This design was run with a modified .lib file in place of the original IHP SG13G2 PDK's. Gate delays, capacitances and power were changed (see the excerpt below), so these are not the results of the original IHP SG13G2. The PDK's .lef, .gds and wire RC files are unchanged.

--- config.mk ---
export PLATFORM = ihp-sg13g2
export DESIGN_NAME = stack_ctrl_flat
export DESIGN_NICKNAME = d
export VERILOG_FILES = /design/src/rtl/stack_ctrl_if.sv /design/src/rtl/stack_ctrl.sv /design/src/flat_wrapper.sv
export SDC_FILE = /design/constraint.sdc
export NUM_CORES = 1
export LEC_CHECK = 0
export BUFFER_PORTS_ARGS = -buffer_cell sg13g2_buf_2
export CORE_MARGIN = 24
export CORE_UTILIZATION = 25
export DETAILED_ROUTE_END_ITERATION = 8
export LIB_FILES = /design/modified/sg13g2_stdcell_typ_1p20V_25C.lib
export PLACE_DENSITY = 0.47
export SYNTH_ARGS = -nofsm -noshare
export SYNTH_HDL_FRONTEND = slang
export SYNTH_SLANG_ARGS = --single-unit
--- constraint.sdc ---
create_clock -name clk -period 2.7 [get_ports clk]
set_input_delay 0 -clock clk [delete_from_list [all_inputs] [get_ports clk]]
set_output_delay 0 -clock clk [all_outputs]
set_load 0.02 [all_outputs]
--- src/rtl/stack_ctrl_if.sv ---
// Command/response and stack-RAM signals of the operand stack controller.
// The slave modport is the controller; the master side is the control unit plus RAM.
interface stack_ctrl_if #(
  parameter int DATA_W = 8,
  parameter int ADDR_W = 4
);
  logic              push;
  logic              pop;
  logic              tos;
  logic [DATA_W-1:0] din;
  logic              clr_err;
  logic [DATA_W-1:0] dout;
  logic              busy;
  logic              done;
  logic              full;
  logic              empty;
  logic              overflow;
  logic              underflow;
  logic [ADDR_W-1:0] ram_addr;
  logic [DATA_W-1:0] ram_wdata;
  logic              ram_we;
  logic              ram_re;
  logic [DATA_W-1:0] ram_rdata;

  modport slave (
    input  push, pop, tos, din, clr_err, ram_rdata,
    output dout, busy, done, full, empty, overflow, underflow,
           ram_addr, ram_wdata, ram_we, ram_re
  );

  modport master (
    output push, pop, tos, din, clr_err, ram_rdata,
    input  dout, busy, done, full, empty, overflow, underflow,
           ram_addr, ram_wdata, ram_we, ram_re
  );
endinterface

--- src/rtl/stack_ctrl.sv ---
// Operand stack sequencer: turns push/pop/tos pulses into single-port RAM
// accesses, tracks the element count and flags overflow/underflow.
module stack_ctrl #(
  parameter int DATA_W = 8,
  parameter int ADDR_W = 4
) (
  input  logic        clk,
  input  logic        rst,
  stack_ctrl_if.slave bus
);

  typedef enum logic [2:0] {IDLE, WR, RD, RDW, ERR} state_t;

  localparam logic [ADDR_W:0] FULL_CNT = {1'b1, {ADDR_W{1'b0}}};

  state_t            state;
  logic [ADDR_W:0]   count;
  logic [ADDR_W-1:0] addr_q;
  logic [DATA_W-1:0] data_q;
  logic              is_pop;
  logic [DATA_W-1:0] dout_q;
  logic              done_q;
  logic              overflow_q;
  logic              underflow_q;
  logic              full_w;
  logic              empty_w;

  assign full_w  = (count == FULL_CNT);
  assign empty_w = (count == '0);

  // RAM strobes come straight from the state, so an async reset kills an
  // in-flight write at once.
  assign bus.ram_we    = (state == WR);
  assign bus.ram_re    = (state == RD);
  assign bus.ram_addr  = addr_q;
  assign bus.ram_wdata = data_q;

  assign bus.dout      = dout_q;
  assign bus.done      = done_q;
  assign bus.busy      = (state != IDLE);
  assign bus.full      = full_w;
  assign bus.empty     = empty_w;
  assign bus.overflow  = overflow_q;
  assign bus.underflow = underflow_q;

  // Error flags are cleared first so that a coincident error event wins.
  // The top address uses only the low count bits: count=DEPTH wraps to DEPTH-1.
  always_ff @(posedge clk or posedge rst) begin
    if (rst) begin
      state       <= IDLE;
      count       <= '0;
      addr_q      <= '0;
      data_q      <= '0;
      is_pop      <= 1'b0;
      dout_q      <= '0;
      done_q      <= 1'b0;
      overflow_q  <= 1'b0;
      underflow_q <= 1'b0;
    end else begin
      done_q <= 1'b0;
      if (bus.clr_err) begin
        overflow_q  <= 1'b0;
        underflow_q <= 1'b0;
      end
      case (state)
        IDLE: begin
          if (bus.push) begin
            if (full_w) begin
              overflow_q <= 1'b1;
              state      <= ERR;
            end else begin
              addr_q <= count[ADDR_W-1:0];
              data_q <= bus.din;
              state  <= WR;
            end
          end else if (bus.pop || bus.tos) begin
            if (empty_w) begin
              underflow_q <= 1'b1;
              state       <= ERR;
            end else begin
              addr_q <= count[ADDR_W-1:0] - 1'b1;
              is_pop <= bus.pop;
              state  <= RD;
            end
          end
        end
        WR: begin
          count  <= count + 1'b1;
          done_q <= 1'b1;
          state  <= IDLE;
        end
        RD: begin
          state <= RDW;
        end
        RDW: begin
          dout_q <= bus.ram_rdata;
          done_q <= 1'b1;
          if (is_pop) begin
            count <= count - 1'b1;
          end
          state <= IDLE;
        end
        ERR: begin
          done_q <= 1'b1;
          state  <= IDLE;
        end
        default: begin
          state <= IDLE;
        end
      endcase
    end
  end

endmodule

--- src/flat_wrapper.sv ---
// flat-port wrapper written by rule: the top's interface ports become plain ports
module stack_ctrl_flat 
#(
  parameter int DATA_W = 8,
  parameter int ADDR_W = 4
)
  (clk, rst, bus_push, bus_pop, bus_tos, bus_din, bus_clr_err, bus_ram_rdata, bus_dout, bus_busy, bus_done, bus_full, bus_empty, bus_overflow, bus_underflow, bus_ram_addr, bus_ram_wdata, bus_ram_we, bus_ram_re);
  stack_ctrl_if #(.DATA_W(DATA_W), .ADDR_W(ADDR_W)) bus_i ();
  input  logic clk;
  input  logic rst;
  input wire logic [$bits(bus_i.push)-1:0] bus_push;
  input wire logic [$bits(bus_i.pop)-1:0] bus_pop;
  input wire logic [$bits(bus_i.tos)-1:0] bus_tos;
  input wire logic [$bits(bus_i.din)-1:0] bus_din;
  input wire logic [$bits(bus_i.clr_err)-1:0] bus_clr_err;
  input wire logic [$bits(bus_i.ram_rdata)-1:0] bus_ram_rdata;
  output wire logic [$bits(bus_i.dout)-1:0] bus_dout;
  output wire logic [$bits(bus_i.busy)-1:0] bus_busy;
  output wire logic [$bits(bus_i.done)-1:0] bus_done;
  output wire logic [$bits(bus_i.full)-1:0] bus_full;
  output wire logic [$bits(bus_i.empty)-1:0] bus_empty;
  output wire logic [$bits(bus_i.overflow)-1:0] bus_overflow;
  output wire logic [$bits(bus_i.underflow)-1:0] bus_underflow;
  output wire logic [$bits(bus_i.ram_addr)-1:0] bus_ram_addr;
  output wire logic [$bits(bus_i.ram_wdata)-1:0] bus_ram_wdata;
  output wire logic [$bits(bus_i.ram_we)-1:0] bus_ram_we;
  output wire logic [$bits(bus_i.ram_re)-1:0] bus_ram_re;
  assign bus_i.push = bus_push;
  assign bus_i.pop = bus_pop;
  assign bus_i.tos = bus_tos;
  assign bus_i.din = bus_din;
  assign bus_i.clr_err = bus_clr_err;
  assign bus_i.ram_rdata = bus_ram_rdata;
  assign bus_dout = bus_i.dout;
  assign bus_busy = bus_i.busy;
  assign bus_done = bus_i.done;
  assign bus_full = bus_i.full;
  assign bus_empty = bus_i.empty;
  assign bus_overflow = bus_i.overflow;
  assign bus_underflow = bus_i.underflow;
  assign bus_ram_addr = bus_i.ram_addr;
  assign bus_ram_wdata = bus_i.ram_wdata;
  assign bus_ram_we = bus_i.ram_we;
  assign bus_ram_re = bus_i.ram_re;
  stack_ctrl #(.DATA_W(DATA_W), .ADDR_W(ADDR_W)) u_core (.clk(clk), .rst(rst), .bus(bus_i));
endmodule
--- ihp-sg13g2_excerpts/config.mk ---
# From ihp-sg13g2/config.mk (excerpt)
# The design's config.mk overrides what is set with ?=.
export DONT_USE_CELLS += \
sg13g2_lgcp_1 \
sg13g2_sighold \
sg13g2_slgcp_1 \
sg13g2_dfrbp_2
export IO_PLACER_V ?= Metal2
export IO_PLACER_H ?= Metal3
export MIN_ROUTING_LAYER    ?= Metal2
export MAX_ROUTING_LAYER    ?= Metal5
--- ihp-sg13g2_excerpts/tech.lef ---
# From ihp-sg13g2/lef/sg13g2_tech.lef (excerpt)
LAYER Metal1
  TYPE ROUTING ;
  DIRECTION HORIZONTAL ;
  PITCH 0.42 ;
  WIDTH 0.16 ;
END Metal1
LAYER Metal2
  TYPE ROUTING ;
  DIRECTION VERTICAL ;
  PITCH 0.48 ;
  WIDTH 0.20 ;
END Metal2
LAYER Metal3
  TYPE ROUTING ;
  DIRECTION HORIZONTAL ;
  PITCH 0.42 ;
  WIDTH 0.20 ;
END Metal3
LAYER Metal4
  TYPE ROUTING ;
  DIRECTION VERTICAL ;
  PITCH 0.48 ;
  WIDTH 0.20 ;
END Metal4
LAYER Metal5
  TYPE ROUTING ;
  DIRECTION HORIZONTAL ;
  PITCH 0.42 ;
  WIDTH 0.20 ;
END Metal5
# From ihp-sg13g2/lef/sg13g2_stdcell.lef (excerpt)
SITE CoreSite
  CLASS CORE ;
  SIZE 0.48 BY 3.78 ;
END CoreSite
--- ihp-sg13g2_excerpts/setRC.tcl ---
# From ihp-sg13g2/setRC.tcl (excerpt)
# Resistance in kohm and capacitance in pF, per um of wire. Final timing uses extracted values instead.
set_layer_rc -layer Metal2 -resistance 2.53519E-03 -capacitance 1.69121E-04
set_layer_rc -layer Metal3 -resistance 1.54329E-03 -capacitance 1.82832E-04
set_layer_rc -layer Metal4 -resistance 6.31424E-04 -capacitance 1.66454E-04
set_layer_rc -layer Metal5 -resistance 6.84051E-04 -capacitance 8.57431E-05
set_wire_rc -signal -resistance 2.07259E-03 -capacitance 1.73072E-04
set_wire_rc -clock -resistance 2.48603E-03 -capacitance 1.44812E-04
--- ihp-sg13g2_excerpts/modified/cells.lib ---
/* Modified .lib (not the original IHP SG13G2 values) */
/* An excerpt, not the whole library; the values are the modified ones that the flow read. It holds,
   for a selection of cell families, the type with the most total area after synthesis (run 1). Some
   cells of the worst setup path after layout (run 1) are included. Delay tables are given for some
   arcs of that path, cut to the rows and columns near its slews and loads. Of an arc's conditions,
   only those that set its delay on the path are kept. Further tables are examples, with their first
   few index points only. Everything else is left out. */
/* /design/modified/sg13g2_stdcell_typ_1p20V_25C.lib (modified) */
library (sg13g2_stdcell_typ_1p20V_25C) {
  delay_model : table_lookup;
  capacitive_load_unit (1,pf);
  leakage_power_unit : "1pW";
  time_unit : "1ns";
  voltage_unit : "1V";
  input_threshold_pct_fall : 50;
  input_threshold_pct_rise : 50;
  nom_voltage : 1.2;
  output_threshold_pct_fall : 50;
  output_threshold_pct_rise : 50;
  slew_lower_threshold_pct_fall : 20;
  slew_lower_threshold_pct_rise : 20;
  slew_upper_threshold_pct_fall : 80;
  slew_upper_threshold_pct_rise : 80;
  power_lut_template (POWER_7x7ds1) {
    variable_1 : input_transition_time;
    variable_2 : total_output_net_capacitance;
  }
  lu_table_template (TIMING_DELAY_7x7ds1) {
    variable_1 : input_net_transition;
    variable_2 : total_output_net_capacitance;
  }
  power_lut_template (passive_POWER_7x1ds1) {
    variable_1 : input_transition_time;
  }
  cell (sg13g2_a21oi_1) {
    area : 9.072;
    cell_leakage_power : 264.442;
    pin (Y) {
      direction : "output";
      function : "!((A1*A2)+B1)";
      max_capacitance : 0.3;
      timing () {
        related_pin : "A1";
        timing_sense : negative_unate;
        timing_type : combinational;
        cell_rise (TIMING_DELAY_7x7ds1) {
          index_1 ("0.0186, 0.0966");
          index_2 ("0.001, 0.0234, 0.039");
          values ( \
            "0.064267, 0.244823, 0.368168", \
            "0.0995275, 0.289292, 0.413218" \
          );
        }
      }
    }
    pin (A1) {
      direction : "input";
      capacitance : 0.00259197;
    }
    pin (A2) {
      direction : "input";
      capacitance : 0.00262256;
    }
    pin (B1) {
      direction : "input";
      capacitance : 0.00247533;
    }
  }
  cell (sg13g2_buf_8) {
    area : 23.5872;
    cell_leakage_power : 955.912;
    pin (X) {
      direction : "output";
      function : "A";
      max_capacitance : 2.4;
      timing () {
        related_pin : "A";
        timing_sense : positive_unate;
        timing_type : combinational;
        cell_rise (TIMING_DELAY_7x7ds1) {
          index_1 ("0.0186, 0.0966");
          index_2 ("0.001, 0.1872");
          values ( \
            "0.0480485, 0.110691", \
            "0.0805635, 0.144218" \
          );
        }
      }
    }
    pin (A) {
      direction : "input";
      capacitance : 0.00693828;
    }
  }
  cell (sg13g2_dfrbpq_1) {
    area : 48.9888;
    cell_leakage_power : 750.459;
    pin (Q) {
      direction : "output";
      function : "IQ";
      max_capacitance : 0.3;
      timing () {
        related_pin : "CLK";
        timing_sense : non_unate;
        timing_type : rising_edge;
        cell_fall (TIMING_DELAY_7x7ds1) {
          index_1 ("0.0186, 0.0966");
          index_2 ("0.0234, 0.039");
          values ( \
            "0.17775, 0.207171", \
            "0.209825, 0.239363" \
          );
        }
      }
    }
    pin (CLK) {
      direction : "input";
      capacitance : 0.00271429;
      internal_power () {
        rise_power (passive_POWER_7x1ds1) {
          index_1 ("0.0186, 0.0966");
          values ( \
            "0.0124829, 0.0120464" \
          );
        }
      }
    }
    pin (D) {
      direction : "input";
      capacitance : 0.00139123;
    }
    pin (RESET_B) {
      direction : "input";
      capacitance : 0.00498493;
    }
    ff (IQ,IQN) {
      clear : "RESET_B'";
      clocked_on : "CLK";
      next_state : "D";
    }
  }
  cell (sg13g2_inv_1) {
    area : 5.4432;
    cell_leakage_power : 105.845;
    pin (Y) {
      direction : "output";
      function : "!(A)";
      max_capacitance : 0.3;
      timing () {
        related_pin : "A";
        timing_sense : negative_unate;
        timing_type : combinational;
        cell_rise (TIMING_DELAY_7x7ds1) {
          index_1 ("0.0186, 0.0966, 0.174");
          index_2 ("0.001, 0.0234");
          values ( \
            "0.0238551, 0.0984804", \
            "0.0462067, 0.14776", \
            "0.0573728, 0.186795" \
          );
        }
      }
    }
    pin (A) {
      direction : "input";
      capacitance : 0.00341227;
    }
  }
  cell (sg13g2_mux2_1) {
    area : 18.144;
    cell_leakage_power : 305.46;
    pin (X) {
      direction : "output";
      function : "(!S*A0)+(S*A1)";
      max_capacitance : 0.3;
      timing () {
        related_pin : "S";
        timing_sense : negative_unate;
        timing_type : combinational;
        when : "(A0 * !A1)";
        cell_fall (TIMING_DELAY_7x7ds1) {
          index_1 ("0.3294, 0.6408");
          index_2 ("0.001, 0.0234, 0.039");
          values ( \
            "0.185739, 0.240503, 0.270631", \
            "0.222786, 0.27757, 0.307776" \
          );
        }
      }
      internal_power () {
        related_pin : "S";
        rise_power (POWER_7x7ds1) {
          index_1 ("0.0186, 0.0966");
          index_2 ("0.001, 0.0234");
          values ( \
            "0.00644451, 0.00671473", \
            "0.00637966, 0.00663618" \
          );
        }
      }
    }
    pin (A0) {
      direction : "input";
      capacitance : 0.00314202;
    }
    pin (A1) {
      direction : "input";
      capacitance : 0.00325961;
    }
    pin (S) {
      direction : "input";
      capacitance : 0.00570685;
    }
  }
  cell (sg13g2_nand2_1) {
    area : 7.2576;
    pin (Y) {
      direction : "output";
      function : "!(A*B)";
      max_capacitance : 0.3;
      timing () {
        related_pin : "B";
        timing_sense : negative_unate;
        timing_type : combinational;
        cell_fall (TIMING_DELAY_7x7ds1) {
          index_1 ("0.0966, 0.174, 0.3294");
          index_2 ("0.001, 0.0234, 0.039");
          values ( \
            "0.0758119, 0.209626, 0.291501", \
            "0.0939434, 0.249376, 0.335283", \
            "0.117263, 0.314434, 0.411091" \
          );
        }
      }
    }
    pin (A) {
      direction : "input";
      capacitance : 0.00265506;
    }
    pin (B) {
      direction : "input";
      capacitance : 0.00273987;
    }
  }
  cell (sg13g2_nand2b_1) {
    area : 9.072;
    cell_leakage_power : 140.194;
    pin (Y) {
      direction : "output";
      function : "!(!A_N*B)";
      max_capacitance : 0.3;
    }
    pin (A_N) {
      direction : "input";
      capacitance : 0.00206281;
    }
    pin (B) {
      direction : "input";
      capacitance : 0.00278334;
    }
  }
  cell (sg13g2_nor2_1) {
    area : 7.2576;
    cell_leakage_power : 157.555;
    pin (Y) {
      direction : "output";
      function : "!(A+B)";
      max_capacitance : 0.3;
    }
    pin (A) {
      direction : "input";
      capacitance : 0.00273661;
    }
    pin (B) {
      direction : "input";
      capacitance : 0.00262715;
    }
  }
  cell (sg13g2_nor3_2) {
    area : 16.3296;
    pin (Y) {
      direction : "output";
      function : "!(A+B+C)";
      max_capacitance : 0.6;
      timing () {
        related_pin : "B";
        timing_sense : negative_unate;
        timing_type : combinational;
        cell_rise (TIMING_DELAY_7x7ds1) {
          index_1 ("0.0186, 0.0966");
          index_2 ("0.001, 0.0468, 0.078");
          values ( \
            "0.0879886, 0.366377, 0.553037", \
            "0.121371, 0.405944, 0.593341" \
          );
        }
      }
    }
    pin (A) {
      direction : "input";
      capacitance : 0.00518372;
    }
    pin (B) {
      direction : "input";
      capacitance : 0.00517662;
    }
    pin (C) {
      direction : "input";
      capacitance : 0.00501466;
    }
  }
  cell (sg13g2_o21ai_1) {
    area : 9.072;
    cell_leakage_power : 205.157;
    pin (Y) {
      direction : "output";
      function : "!((A1+A2)*B1)";
      max_capacitance : 0.3;
      timing () {
        related_pin : "A1";
        timing_sense : negative_unate;
        timing_type : combinational;
        cell_rise (TIMING_DELAY_7x7ds1) {
          index_1 ("0.0186, 0.0966, 0.174");
          index_2 ("0.001, 0.0234");
          values ( \
            "0.0588205, 0.196792", \
            "0.0839065, 0.225308", \
            "0.100218, 0.249713" \
          );
        }
      }
    }
    pin (A1) {
      direction : "input";
      capacitance : 0.00279839;
    }
    pin (A2) {
      direction : "input";
      capacitance : 0.0027727;
    }
    pin (B1) {
      direction : "input";
      capacitance : 0.00266399;
    }
  }
  cell (sg13g2_or3_2) {
    area : 14.5152;
    cell_leakage_power : 277.728;
    pin (X) {
      direction : "output";
      function : "(A+B+C)";
      max_capacitance : 0.6;
      timing () {
        related_pin : "A";
        timing_sense : positive_unate;
        timing_type : combinational;
        cell_rise (TIMING_DELAY_7x7ds1) {
          index_1 ("0.0186, 0.0966, 0.174");
          index_2 ("0.001, 0.0468");
          values ( \
            "0.0953199, 0.189601", \
            "0.151354, 0.24654", \
            "0.1915, 0.289281" \
          );
        }
      }
    }
    pin (A) {
      direction : "input";
      capacitance : 0.00219784;
    }
    pin (B) {
      direction : "input";
      capacitance : 0.00214331;
    }
    pin (C) {
      direction : "input";
      capacitance : 0.0020372;
    }
  }
  cell (sg13g2_xor2_1) {
    area : 14.5152;
    cell_leakage_power : 421.383;
    pin (X) {
      direction : "output";
      function : "(A^B)";
      max_capacitance : 0.3;
      timing () {
        related_pin : "A";
        timing_sense : non_unate;
        timing_type : combinational;
        cell_rise (TIMING_DELAY_7x7ds1) {
          index_1 ("0.0186, 0.0966");
          index_2 ("0.001, 0.0234, 0.039");
          values ( \
            "0.0475682, 0.15444, 0.227637", \
            "0.0707451, 0.181251, 0.254686" \
          );
        }
      }
      internal_power () {
        related_pin : "B";
        rise_power (POWER_7x7ds1) {
          index_1 ("0.0186, 0.0966, 0.174");
          index_2 ("0.001, 0.0234, 0.039");
          values ( \
            "0.00638253, 0.00600645, 0.00581203", \
            "0.00575661, 0.00570675, 0.00558112", \
            "0.00561681, 0.00563583, 0.00554364" \
          );
        }
      }
    }
    pin (A) {
      direction : "input";
      capacitance : 0.0064347;
    }
    pin (B) {
      direction : "input";
      capacitance : 0.00575188;
    }
  }
}
The following results are with the modified .lib, not the original.
=== Word level (Yosys, flattened, before mapping) ===
Cells that the tools add are included.

* Flip-flop bits (word level): 32
* Output and inout port bits: 28
* Word-level logic and storage cells: 56

* $add $sub $neg: 3
* Eq/ne operators: 9
* Muxes and demuxes: 21
* Bitwise gates (word level): 3
* Reductions and logical operators: 11

{| class="wikitable"
|+ Operators by type and width
! kind !! number
|-
| 4-bit 2-to-1 mux || 4
|-
| 3-bit 2-to-1 mux || 4
|-
| 1-bit 2-to-1 mux || 10
|-
| 5-bit case mux with 2 select lines || 1
|-
| 4-bit AND reduction || 2
|-
| 3-bit by 2-bit == test with 1-bit output (second input constant) || 2
|-
| 3-bit case mux with 2 select lines || 1
|-
| 5-bit by 1-bit adder with 5-bit output (second input constant) || 1
|-
| 5-bit == test (second input constant) || 1
|-
| 5-bit logical NOT || 1
|-
| 5-bit 2-to-1 mux || 1
|-
| 5-bit by 1-bit subtractor with 5-bit output (second input constant) || 1
|-
| 2-bit != test (second input constant) || 2
|-
| 2-bit nonzero test || 2
|-
| 4-bit by 1-bit subtractor with 4-bit output (second input constant) || 1
|-
| 3-bit by 1-bit == test with 1-bit output (second input constant) || 1
|-
| 3-bit == test (second input constant) || 1
|-
| 3-bit logical NOT || 1
|-
| 3-bit by 2-bit != test with 1-bit output (second input constant) || 1
|-
| 1-bit inverter || 3
|-
| 3-bit AND reduction || 1
|-
| 3-bit nonzero test || 1
|-
| 3-bit OR reduction || 1
|-
| 2-bit by 1-bit != test with 1-bit output (second input constant) || 1
|-
| 2 further kinds || 2
|}

=== Depth between registers and ports, before layout ===
Gate-level depths: netlist (run 1).

* Word-level depth: 5
* Mapped depth: 7
* Mapped depth without buffers: 4

=== Worst setup path before layout (run 1) ===
Ideal clock, no wire load.

* Path kind: register to register
* From: register u_core.count[2]
* To: register u_core.data_q[0] (netlist: u_core.bus.ram_wdata[0])
* Setup time: 0.099 ns
* Arrival time: 1.051 ns
* Data required time: 2.601 ns
* Setup slack: 1.551 ns
* Cell stages (with the launch flop): 7
* Buffers on the path: 2
* Path through: dfrbpq_1 > buf_16 > or4_1 > nor2_2 > nor2_2 > buf_8 > mux2_1

* Longest elaborated chain between the ends: 3

{| class="wikitable"
|+ Ends and longest elaborated chain
! what !! line !! RTL
|-
| start, declared || stack_ctrl.sv:17 || <nowiki>logic [ADDR_W:0] count;</nowiki>
|-
| start signal, assigned || stack_ctrl.sv:88 || <nowiki>count <= count + 1'b1;</nowiki>
|-
| start signal, assigned || stack_ctrl.sv:99 || <nowiki>count <= count - 1'b1;</nowiki>
|-
| 5-bit == test || stack_ctrl.sv:28 || <nowiki>assign full_w = (count == FULL_CNT);</nowiki>
|-
| net bus_full || flat_wrapper.sv:20 || <nowiki>output wire logic [$bits(bus_i.full)-1:0] bus_full;</nowiki>
|-
| 1-bit inverter (no line) || - ||
|-
| 3-bit AND reduction (no line) || - ||
|-
| end signal, assigned || stack_ctrl.sv:73 || <nowiki>data_q <= bus.din;</nowiki>
|-
| end, declared || stack_ctrl.sv:19 || <nowiki>logic [DATA_W-1:0] data_q;</nowiki>
|}

The timed path passes the listed nets, and every way through them passes these cells.
A chain may end at the register's enable or synchronous reset.

=== Worst setup path in the final report (run 1) ===
* From: register u_core.state[1]
* To: register u_core.data_q[3] (netlist: u_core.bus.ram_wdata[3])

* Longest elaborated chain between the ends: 2

{| class="wikitable"
|+ Ends and longest elaborated chain
! what !! line !! RTL
|-
| start, declared || stack_ctrl.sv:16 || <nowiki>state_t state;</nowiki>
|-
| start signal, assigned || stack_ctrl.sv:50 || <nowiki>state <= IDLE;</nowiki>
|-
| start signal, assigned || stack_ctrl.sv:70 || <nowiki>state <= ERR;</nowiki>
|-
| start signal, assigned || stack_ctrl.sv:74 || <nowiki>state <= WR;</nowiki>
|-
| 3-bit logical NOT || stack_ctrl.sv:65 || <nowiki>case (state)</nowiki>
|-
| 3-bit AND reduction (no line) || - ||
|}

Every way passes these cells.

=== The excerpt's cells in the synthesized netlist (run 1) ===
{| class="wikitable"
|+ Instances and area
! cell !! number !! total area (sq um)
|-
| dfrbpq_1 || 32 || 1567.6
|-
| mux2_1 || 19 || 344.7
|-
| xor2_1 || 6 || 87.1
|-
| o21ai_1 || 9 || 81.6
|-
| nor2_1 || 7 || 50.8
|-
| inv_1 || 9 || 49.0
|-
| buf_8 || 2 || 47.2
|-
| a21oi_1 || 5 || 45.4
|-
| nand2b_1 || 5 || 45.4
|-
| nand2_1 || 5 || 36.3
|-
| nor3_2 || 1 || 16.3
|-
| or3_2 || 1 || 14.5
|-
| types not in the excerpt (17) || 34 || 420.9
|-
| all cells || 135 || 2806.8
|}

=== Cell delays on the worst setup path of the routed design (run 1) ===
With extracted wires. A load is pins plus wire; the timer also models wire resistance, so a delay can differ from the table's value at that load.

* Path kind: register to register
* Launch clock arrival: 0.1785 ns

{| class="wikitable"
|+ Arc by arc
! cell !! timing arc !! edges !! wire delay to the input (ns) !! input slew (ns) !! fanout !! load capacitance (pF) !! cell delay (ns)
|-
| dfrbpq_1 || CLK to Q || rise to fall || 0.0000 || 0.0327 || 7 || 0.0284 || 0.1928
|-
| nor3_2 || B to Y || fall to rise || 0.0001 || 0.0786 || 8 || 0.0340 || 0.3173
|-
| nand2_1 || B to Y || rise to fall || 0.0002 || 0.3286 || 2 || 0.0093 || 0.1903
|-
| nor2_2 || B to Y || fall to rise || 0.0001 || 0.1273 || 8 || 0.0622 || 0.3539
|-
| mux2_1 || S to X || rise to fall || 0.0025 || 0.3688 || 1 || 0.0049 || 0.1999
|}

* Arrival time: 1.4356 ns
* Data required time: 2.7786 ns
* Setup slack: 1.3430 ns

The following results are with the modified .lib, not the original.
==> summary.md, run 1 <==
| Metric | Value |
|---|---|
| Metal4 WL | `1 um` |
| Post-DP HPWL | `about 4500 um` |
| Via/cell ratio | `roughly 5.7` |
| Width of the die | `roughly 150 um` |
| Crit path capture | `u_core.bus.ram_wdata[3]` |
| Total Routed Length | `approximately 5900 um` |
| P_int | `approximately 0.0014 W` |
| Simple-Gate Fraction of Synth Area | `between 10% and 20%` |
| DRT Pass-1 Iters | `3` |
| Syn Std Cell Area | `2810 sq um` |
| Final Total Pwr | `just under 0.002 W` |
| Largest net degree at the start of global routing | `9` |
| Final Non-Filler Cells | `210` |
| Worst slack, placed | `around 1.3 ns` |
| Cells after synthesis | `135` |
| CTS Buf Count | `9` |
| TNS Setup | `0 ns` |
| Static leakage | `around 630 nW` |
| Final Setup Violations | `0` |
| Clk slew on worst S/H paths | `roughly 0.030 ns` |
| Syn avg cell area | `just over 20 sq um` |
| Slew Limit Fails | `0` |
| Metal2 Wirelength | `2910 um` |
| Final antenna-violating net count | `0` |
| Cts hold-fix bufs | `17` |
| Area grow syn2layout | `27.3%` |
| Io pins | `50` |
| Peak VDD IR | `about 2800 uV` |
| WL/cell | `around 28 um` |
| Clk pwr share | `about a tenth` |
| Fraction of the yosys area taken by sequential cells | `between 50% and 60%` |
| Starting Density | `a little over a quarter` |
| First-pass GRT wire length | `about 9200 um` |
| Hold/Removal Path Class | `in -> reg` |
| ANT cells | `0` |
| Iter 0 DRT Violations | `24` |
| Residual DRC | `0` |
| Die H | `approximately 150 um` |
| Crit end category | `register` |
| Placed Cells | `184` |
| Crit path max fanout | `8` |
| Num Clock Sinks | `32` |
| Status | `finished clean` |
| Metal3 Routed Length | `3030 um` |
| Fmax | `roughly 0.74 GHz` |
| Setup ws final | `1.34 ns` |
| Die ar. | `about 24000 sq um` |
| Max-slew headroom | `between 80% and 90%` |
| Share of cells above drive strength 1 | `between 30% and 40%` |
| FF-to-FF path depth | `4` |
| Compound-Gate Fraction of Synth Area | `5.95%` |
| Yosys reg bits | `32` |
| Clk Latency, worst-skew pair | `between 0.15 and 0.2 ns` |
| R2R Setup Slk | `1.34 ns` |
| Buf/Inv on CP | `0` |
| Final Hold Viols | `0` |
| Post-synthesis mux area share | `13.0%` |
| Slowest CP cell | `nor2_2` |
| Longest Clk Path Bufs | `2` |
| Max-cap viol count | `0` |
| Crit path from | `u_core.state[1]` |
| Post_cts resized | `0` |
| H-Tree Depth | `3` |
| Unrepaired setup endpoints after global routing | `no` |
| Startpoint Class | `register` |
| Max layer used | `Metal4` |
| Setup Fix Bufs, Post-CTS | `0` |
| Switching Share | `roughly 27%` |
| Post-synthesis xor/xnor area fraction | `approximately 4.7%` |
| Yosys warns | `1` |
| Worst flop-to-flop path endpoint | `u_core.bus.ram_wdata[3]` |
| Final core utilization | `33.1%` |
| CP max stage delay | `0.35 ns` |
| Setup CP Type | `reg -> reg` |
| Row cnt | `27` |
| Total grt overflow | `0` |
| Port-buffer cells | `between 40 and 50` |
| Skew final | `roughly 0.0043 ns` |
| CP required | `about 2.8 ns` |
| Combinational power share | `between 30% and 40%` |
| Worst Tran Pin Value | `roughly 0.37 ns` |
| CP delay by family, top | `simple AND/OR/NAND/NOR gates` |
| CTS tree | `built` |
| GPL Wtd Cong | `between 0.5 and 0.6` |
| Max-fanout violation count | `0` |
| Final net count | `~230` |
| Cell chain of the critical path | `nor3_2 > nand2_1 > nor2_2 > mux2_1` |
| Reg2reg start | `u_core.state[1]` |
| Total number of vias | `between 1000 and 1500` |
| P per Cell Area | `553 nW/um^2` |
| Period Utilization, post-route | `50.3%` |
| Crit path DAT | `1.44 ns` |
| Hold-critical path depth | `3` |
| Sw power | `0.000542 W` |
| Hold path startpoint | `bus_pop` |
| Vias in the first global route | `about 1300` |
| Global Route Usage Sum | `3.62%` |
| Reg power frac | `59.2%` |
| Final Critical Period | `around 1.4 ns` |
| Tap Count | `0` |
| Core area | `10800 sq um` |
| Largest family of logic cells by synthesized area | `simple AND/OR/NAND/NOR gates` |
| Initial antenna violation count | `0` |
| Syn Nets | `about 160` |
| Synth unique cells | `29` |
| CTS root buffer | `buf_4` |
| Stages on the worst setup path | `4` |
## placed cells by master (no fill, tap or decap), drive strengths merged, types with 4 or more instances in the layout
master / count
nor3: 5
nor4: 4
o21ai: 9
a21oi: 5
nor2: 9
dfrbpq: 32
dlygate4sd3: 17
xor2: 6
nand2b: 5
mux2: 20
nand2: 5
buf: 67
inv: 9
## per-layer routing
metal,global-route usage (%),vias to the layer above
Metal1,-,648
Metal2,8.41,556
Metal3,6.27,2
Metal4,0,0
Metal5,0,-
## kinds of logic (layout without fill, tap and decap cells)
| logic type | count (synthesis) | after routing |
|---|---|---|
| simple gates | 39 | 39 |
| compound gates | 17 | 17 |
| xor+xnor | 9 | 9 |
| mux | 20 | 20 |
| flops | 32 | 32 |
| buf+inv | 18 | 93 |
## state kept, by name, indices dropped and copies added (netlist names)
register	cells
u_core.bus.done	1
u_core.bus.dout	8
u_core.bus.overflow	1
u_core.bus.ram_addr	4
u_core.bus.ram_wdata	8
u_core.bus.underflow	1
u_core.count	5
u_core.is_pop	1
u_core.state	3
## worst reg2reg max path: stages, from the launching register on
cell      delay (ns)
dfrbpq_1        0.19
nor3_2          0.32
nand2_1         0.19
nor2_2          0.35
mux2_1          0.20
## stage by stage
| step | cell area (sq um) | hold slack, ns |
|---|---|---|
| floorplan | 2810 | 0.0694 |
| finish | 3570 | 0.0259 |
| detailed placement | 3160 | 0.127 |
| global route | 3570 | 0.0198 |
| CTS | 3570 | 0.0159 |
| global placement | 3160 | 0.125 |
## cell type report
type	count	area [sq um]
repair buffers	75	787
fillers	701	7200
inverters	9	49.0
clock buffers	9	131
flip-flops and latches	32	1570
multi-input cells	85	1040
## power by group through the flow
stage | registers (W) | clock network (W) | logic (W)
detailed placement | 0.00118 | 0 | 0.000596
finish | 0.00117 | 0.000210 | 0.000597
CTS | 0.00117 | 0.000217 | 0.000615
global route | 0.00119 | 0.000241 | 0.000674
floorplan | 0.00123 | 0 | 0.000374
global placement | 0.00118 | 0 | 0.000597
## cells in the mapped netlist (all sizes together)
cell    instances  area, sq um
xor2            6         87.1
or3             2         27.2
a221oi          2         29.0
mux2           20          365
nand2           5         36.3
buf             9          152
nor4            4         43.5
nand4           2         21.8
a21oi           5         45.4
nand2b          5         45.4
dfrbpq         32         1570
nand3           3         27.2
nor3            5         52.6
nand3b          2         25.4
or4             1         14.5
inv             9         49.0
or2             1         9.07
o21ai           9         81.6
xnor2           3         43.5
a22oi           1         10.8
nor2            9         72.6
## worst min path at each step
stage,endpoint,slack (ns)
final,u_core.is_pop,0.03
after global placement,u_core.bus.overflow,0.13
after CTS,u_core.is_pop,0.02
after floorplan,u_core.bus.overflow,0.07
after detailed placement,u_core.bus.overflow,0.13
after global routing,u_core.is_pop,0.02
No activity file was read; power rests on OpenSTA's default activity.
==> run 2: changes to the inputs <==
--- a/config.mk
+++ b/config.mk
@@ -5,6 +5,7 @@
 export SDC_FILE = /design/constraint.sdc
 export NUM_CORES = 1
 export LEC_CHECK = 0
+export ABC_AREA = 1
 export BUFFER_PORTS_ARGS = -buffer_cell sg13g2_buf_2
 export CORE_MARGIN = 24
 export CORE_UTILIZATION = 25
==> constraint.sdc (replaced) <==
create_clock -name clk -period 1.25 [get_ports clk]
set_input_delay 0 -clock clk [delete_from_list [all_inputs] [get_ports clk]]
set_output_delay 0 -clock clk [all_outputs]
set_load 0.02 [all_outputs]
The following results are with the modified .lib, not the original.
==> run 2 against run 1 <==
- cell count rose by 8.1%
- highest routed layer unchanged
- synthesized cell count rose by 5.2%
- worst hold slack better by 0.030 ns
- fmax increased by 19%
- utilization is 2.5 points higher
- clock power is 110% higher
- non-clock buffer count is 4 higher
==> summary.md, run 2 <==
| Metric | Value |
|---|---|
| Share of cells above drive strength 1 | `33.9%` |
| Global Route Usage Sum | `around 3.5%` |
| Row cnt | `26` |
| Period Utilization, post-route | `about 91%` |
| Status | `finished clean` |
| Max-slew headroom | `between 90% and 100%` |
| Synth area leader | `dfrbpq_1` |
| Residual DRC | `0` |
| Num Clock Sinks | `32` |
| Total number of vias | `1163` |
| Final antenna-violating net count | `0` |
| Design area | `~3700 sq um` |
| Buf/Inv on CP | `3` |
| Die ar. | `~23000 sq um` |
| Syn avg cell area | `19.2 sq um` |
| Longest Clk Path Bufs | `2` |
| Crit path from | `u_core.count[1]` |
| WL/cell | `roughly 25 um` |
| ANT cells | `0` |
| Crit path max fanout | `5` |
| Width of the die | `153 um` |
| GPL Wtd Cong | `around 0.53` |
| Slew Limit Fails | `0` |
| Final Critical Period | `1.14 ns` |
| Vias in the first global route | `~1300` |
| Yosys reg bits | `32` |
| Placed inst area | `roughly 3200 sq um` |
| CTS tree | `built` |
| Metal2 Wirelength | `about 2700 um` |
| Die H | `153 um` |
| Setup CP Type | `reg -> reg` |
| Tap Count | `0` |
| CP max stage delay | `0.23 ns` |
| Startpoint Class | `register` |
| Synth top area share | `a little under three fifths` |
| CP required | `approximately 1.3 ns` |
| Metal3 Routed Length | `slightly below 3000 um` |
| Stages on the worst setup path | `8` |
| Top cells by area, synth | `dfrbpq_1 (57%), mux2_1 (13%), o21ai_1 (5.0%)` |
| Crit path capture | `u_core.bus.ram_addr[3]` |
| Total grt overflow | `0` |
| Cell chain of the critical path | `inv_8 > nand4_1 > buf_1 > nand2b_1 > inv_2 > o21ai_1 > and2_2 > mux2_1` |
| Largest net degree at the start of global routing | `9` |
| Initial antenna violation count | `0` |
| Core area | `roughly 10000 sq um` |
| Crit end category | `register` |
| Synth unique cells | `23` |
| Syn Std Cell Area | `approximately 2700 sq um` |
| Peak VDD IR | `about 8100 uV` |
| CTS root buffer | `buf_4` |
| Worst slack, placed | `0.0669 ns` |
| Final net count | `251` |
| Hold_ws | `0.0559 ns` |
| Final Non-Filler Cells | `227` |
| Total Routed Length | `roughly 5600 um` |
| Clk slew on worst S/H paths | `about 0.030 ns` |
| Skew final | `roughly 0.0034 ns` |
| Clk Latency, worst-skew pair | `between 0.15 and 0.2 ns` |
| Worst Tran Pin Value | `between 0.2 and 0.25 ns` |
| Io pins | `50` |
| Worst flop-to-flop path endpoint | `u_core.bus.ram_addr[3]` |
| Commonest non-fill, non-tap cells in the layout | `buf_2 (51), dfrbpq_1 (32), mux2_1 (19)` |
| CTS Buf Count | `9` |
| Synth Flop Type | `dfrbpq_1` |
| Cells after synthesis | `between 100 and 150` |
| Commonest non-fill, non-tap cell in the layout | `buf_2` |
| TNS Setup | `0 ns` |
| Synth cell count leaders | `dfrbpq_1 (32), mux2_1 (19), inv_1 (16), o21ai_1 (15), nand2_1 (13)` |
| Crit path DAT | `approximately 1.2 ns` |
| Post-DP HPWL | `roughly 4400 um` |
| Fmax | `a little under 0.9 GHz` |
| Port-buffer cells | `49` |
| Starting Density | `26.7%` |
| Reg2reg start | `u_core.count[1]` |
| Setup ws final | `between 0.1 and 0.15 ns` |
| Unrepaired setup endpoints after global routing | `no` |
| Static leakage | `approximately 570 nW` |
| Hold/Removal Path Class | `in -> async` |
| CP delay by family, top | `simple AND/OR/NAND/NOR gates` |
| DRT Pass-1 Iters | `4` |
| Via/cell ratio | `between 5 and 6` |
| P per Cell Area | `roughly 1200 nW/um^2` |
| FF-to-FF path depth | `8` |
| Final Setup Violations | `0` |
| Yosys warns | `1` |
| Final Hold Viols | `0` |
| Placed Cells | `197` |
| Iter 0 DRT Violations | `between 40 and 50` |
| Metal4 WL | `8 um` |
| Fillers | `roughly 680` |
| Area grow syn2layout | `33.7%` |
| Storage element area | `about 1600 sq um` |
| Fraction of the yosys area taken by sequential cells | `around 57%` |
| Max-fanout violation count | `0` |
| R2R Setup Slk | `~0.11 ns` |
| Top-count cell post-synth | `dfrbpq_1` |
| H-Tree Depth | `3` |
| Slowest CP cell | `dfrbpq_1` |
| Syn Nets | `about 160` |
| First-pass GRT wire length | `between 8000 and 9000 um` |
| Max-cap viol count | `0` |
| Multi-input gate area | `978 sq um` |
-- run 2: cell count changes after synthesis, sizes merged, moves of 3 or more --
cell | previous run | this run
buf | 9 | 3
inv | 9 | 22
nand2 | 5 | 17
nor3 | 5 | 2
nor4 | 4 | 0
o21ai | 9 | 15
xnor2 | 3 | 8
xor2 | 6 | 0
-- run 2: worst min-delay path by stage --
stage | start | endpoint | slack (ns) | cells past startpoint
2_1_floorplan | bus_pop | u_core.is_pop | 0.1 | 2
4_1_cts | bus_clr_err | u_core.bus.overflow | 0.05 | 4
3_3_place_gp | bus_ram_rdata[4] | u_core.bus.dout[4] | 0.16 | 2
5_1_grt | bus_clr_err | u_core.bus.overflow | 0.05 | 4
3_5_place_dp | bus_ram_rdata[4] | u_core.bus.dout[4] | 0.16 | 2
6_report | rst | u_core.count[4] | 0.06 | 2
-- run 2: where the power goes --
part | internal [W] | switching, W
sequential | 0.00231 | 0.000188
combinational | 0.000617 | 0.000811
clock | 0.000226 | 0.000222
total | 0.00316 | 0.00122
-- run 2: what timing repair did --
action,in CTS,in global routing
setup endpoints to repair,0,15
endpoints found under the hold margin,17,0
resized for setup,0,3
hold buffers,17,0
setup buffers,0,4
-- run 2: layer usage --
metal	share of wire, %	vias up	track usage, %
Metal1	-	652	-
Metal4	0.14	0	0
Metal3	53	4	6.53
Metal2	47	507	7.32
Metal5	0	-	0
-- run 2: through the flow --
step | utilization (%) | total power (W)
after floorplan | - | 0.00344
after global placement | 31.3 | 0.00393
after detailed placement | 31.3 | 0.00393
after CTS | 35.3 | 0.00442
after global routing | 35.7 | 0.00466
final | 35.7 | 0.00438
-- run 2: cell families after synthesis --
group                     synth area share, %
and+or+nand+nor                          12.2
DFF                                      57.4
buffers and inverters                    7.04
AOI/OAI and AO/OA                        6.45
muxes                                    12.6
xor gates and xnor gates                 4.25
-- run 2: final cells by class --
cell class | instances | area share [%]
timing repair buffer | 79 | 22.5
multi-input combinational | 85 | 26.8
clock buffer | 9 | 3.58
sequential | 32 | 42.9
inverter | 22 | 4.22
==> run 3: changes to the inputs <==
--- a/config.mk
+++ b/config.mk
@@ -8,10 +8,11 @@
 export ABC_AREA = 1
 export BUFFER_PORTS_ARGS = -buffer_cell sg13g2_buf_2
 export CORE_MARGIN = 24
-export CORE_UTILIZATION = 25
+export CORE_UTILIZATION = 46
 export DETAILED_ROUTE_END_ITERATION = 8
+export GPL_TIMING_DRIVEN = 0
 export LIB_FILES = /design/modified/sg13g2_stdcell_typ_1p20V_25C.lib
-export PLACE_DENSITY = 0.47
+export PLACE_DENSITY = 0.76
 export SYNTH_ARGS = -nofsm -noshare
 export SYNTH_HDL_FRONTEND = slang
 export SYNTH_SLANG_ARGS = --single-unit
The following results are with the modified .lib, not the original.
==> run 3 against run 2 <==
- first-iteration DRC count increased by 68%
- sequential share of layout area decreased by 0.88 points
- largest power group unchanged
- worst hold slack got worse by 0.031 ns
- utilization increased by 32 points
- clock-buffer cell count unchanged
- critical endpoint is now u_core.count[4]
- highest routed layer unchanged
==> summary.md, run 3 (synthesis gave the netlist of run 2 again) <==
| Metric | Value |
|---|---|
| Starting Density | `about half` |
| Total grt overflow | `0` |
| Total Routed Length | `5760 um` |
| Port-buffer cells | `between 40 and 50` |
| Io pins | `50` |
| Die ar. | `approximately 16000 sq um` |
| Final core utilization | `between 60% and 70%` |
| Final antenna-violating net count | `0` |
| Max-slew headroom | `between 80% and 90%` |
| Clk Latency, worst-skew pair | `around 0.17 ns` |
| Core area | `between 5000 and 6000 sq um` |
| Status | `finished clean` |
| TNS Setup | `0 ns` |
| Iter 0 DRT Violations | `69` |
| Final Critical Period | `1.21 ns` |
| Clk slew on worst S/H paths | `approximately 0.03 ns` |
| Area grow syn2layout | `36.9%` |
| Row cnt | `19` |
| Post-DP HPWL | `4450 um` |
| CTS tree | `built` |
| Final net count | `between 200 and 300` |
| Fillers | `~240` |
| Share of cells above drive strength 1 | `a little over a third` |
| Final Setup Violations | `0` |
| Hold/Removal Path Class | `in -> reg` |
| Global Route Usage Sum | `under 10%` |
| Startpoint Class | `register` |
| Crit path DAT | `about 1.3 ns` |
| GPL Wtd Cong | `0.547` |
| Storage element area | `approximately 1600 sq um` |
| Residual DRC | `0` |
| Num Clock Sinks | `32` |
| Vias in the first global route | `between 1000 and 1500` |
| Slew Limit Fails | `0` |
| Largest net degree at the start of global routing | `9` |
| Longest Clk Path Bufs | `2` |
| WL/cell | `approximately 25 um` |
| Static leakage | `about 200 nW` |
| Fmax | `approximately 0.83 GHz` |
| CTS Buf Count | `9` |
| Final Hold Viols | `0` |
| Max-cap viol count | `0` |
| ANT cells | `0` |
| First-pass GRT wire length | `approximately 8600 um` |
| Crit end category | `register` |
| Initial antenna violation count | `0` |
| Max-fanout violation count | `0` |
| H-Tree Depth | `3` |
| DRT Pass-1 Iters | `4` |
| Tap Count | `0` |
| Multi-input gate area | `978 sq um` |
| Crit path max fanout | `8` |
| Skew final | `just over 0.004 ns` |
| Total number of vias | `~1200` |
| Width of the die | `125 um` |
| Commonest non-fill, non-tap cell in the layout | `buf_2` |
| Period Utilization, post-route | `a little over nine tenths` |
| Setup CP Type | `reg -> reg` |
| CP required | `around 1.3 ns` |
| Via/cell ratio | `between 5 and 6` |
| Worst Tran Pin Value | `roughly 0.28 ns` |
| Die H | `roughly 130 um` |
| Commonest non-fill, non-tap cells in the layout | `buf_2 (51), dfrbpq_1 (29), mux2_1 (19)` |
| CTS root buffer | `buf_4` |
| Peak VDD IR | `approximately 5600 uV` |
| P per Cell Area | `1200 nW/um^2` |
## run 3: cell count changes in the layout (fill, tap and decap cells not counted)
cell,previous run,this run
buf_1,11,16
nand2_1,12,13
buf_8,0,2
nand2_2,5,4
dfrbpq_1,32,29
dfrbpq_2,0,3
nor2_2,4,5
nor2_1,6,5
## run 3: worst max-delay path: stages (launching register included)
cell and delay (ns):
dfrbpq_2 0.17, inv_4 0.04, nand2_2 0.10, nor2_2 0.13, buf_8 0.09, buf_8 0.07, nand2_2 0.06, o21ai_1 0.06
o21ai_1 0.12, nand2_2 0.06, nand2_2 0.06, xnor2_1 0.08, o21ai_1 0.07
## run 3: through the flow
stage	area (sq um)	worst slack, ns	total power, W	instances	hold WS [ns]
after floorplan	2730	0.102	0.00344	142	0.0993
after global placement	3180	0.0557	0.00388	191	0.160
after detailed placement	3230	-0.148	0.00396	199	0.161
after CTS	3670	-0.0176	0.00444	227	0.0267
after global routing	3740	-0.0172	0.00471	234	0.0269
final	3740	0.0438	0.00448	234	0.0247
## run 3: path summary, 6_finish.rpt
path / startpoint / end / slack, ns / cells past startpoint
max: u_core.state[2] / u_core.count[4] / 0.04 / 12
min: bus_clr_err / u_core.bus.overflow / 0.02 / 4
max reg2reg: u_core.state[2] / u_core.count[4] / 0.04 / 12
min reg2reg: u_core.is_pop / u_core.is_pop / 0.26 / 2
max in group asynchronous: rst / u_core.bus.ram_addr[3] / 0.88 / 4
min in group asynchronous: rst / u_core.bus.ram_wdata[7] / 0.12 / 3
## run 3: cell type report
cell class / instances / area share [%]
clock buffer: 9 / 3.49
inverter: 22 / 4.12
timing repair buffer: 83 / 23.1
buffer: 3 / 1.07
sequential: 32 / 42.1
multi-input combinational: 85 / 26.2
## run 3: routing by layer
layer | wire length (um) | vias to the layer above | global-route usage (%) | share of wire, %
Metal5 | 0 | - | 0 | 0
Metal4 | 212 | 0 | 0 | 3.7
Metal3 | 2500 | 30 | 8.08 | 43
Metal2 | 3050 | 537 | 12.4 | 53
Metal1 | - | 667 | - | -
## run 3: timing repair
action	in CTS	in global routing
setup buffers	2	7
gates resized for setup	3	7
hold buffers	17	0
endpoints found under the setup margin	10	13
cloned	0	0
hold endpoints to repair	17	0
pin swaps	2	7
## run 3: power by group
group          switching [W]  internal, W
Combinational       0.000854     0.000657
Clock               0.000219     0.000226
Sequential          0.000197      0.00232
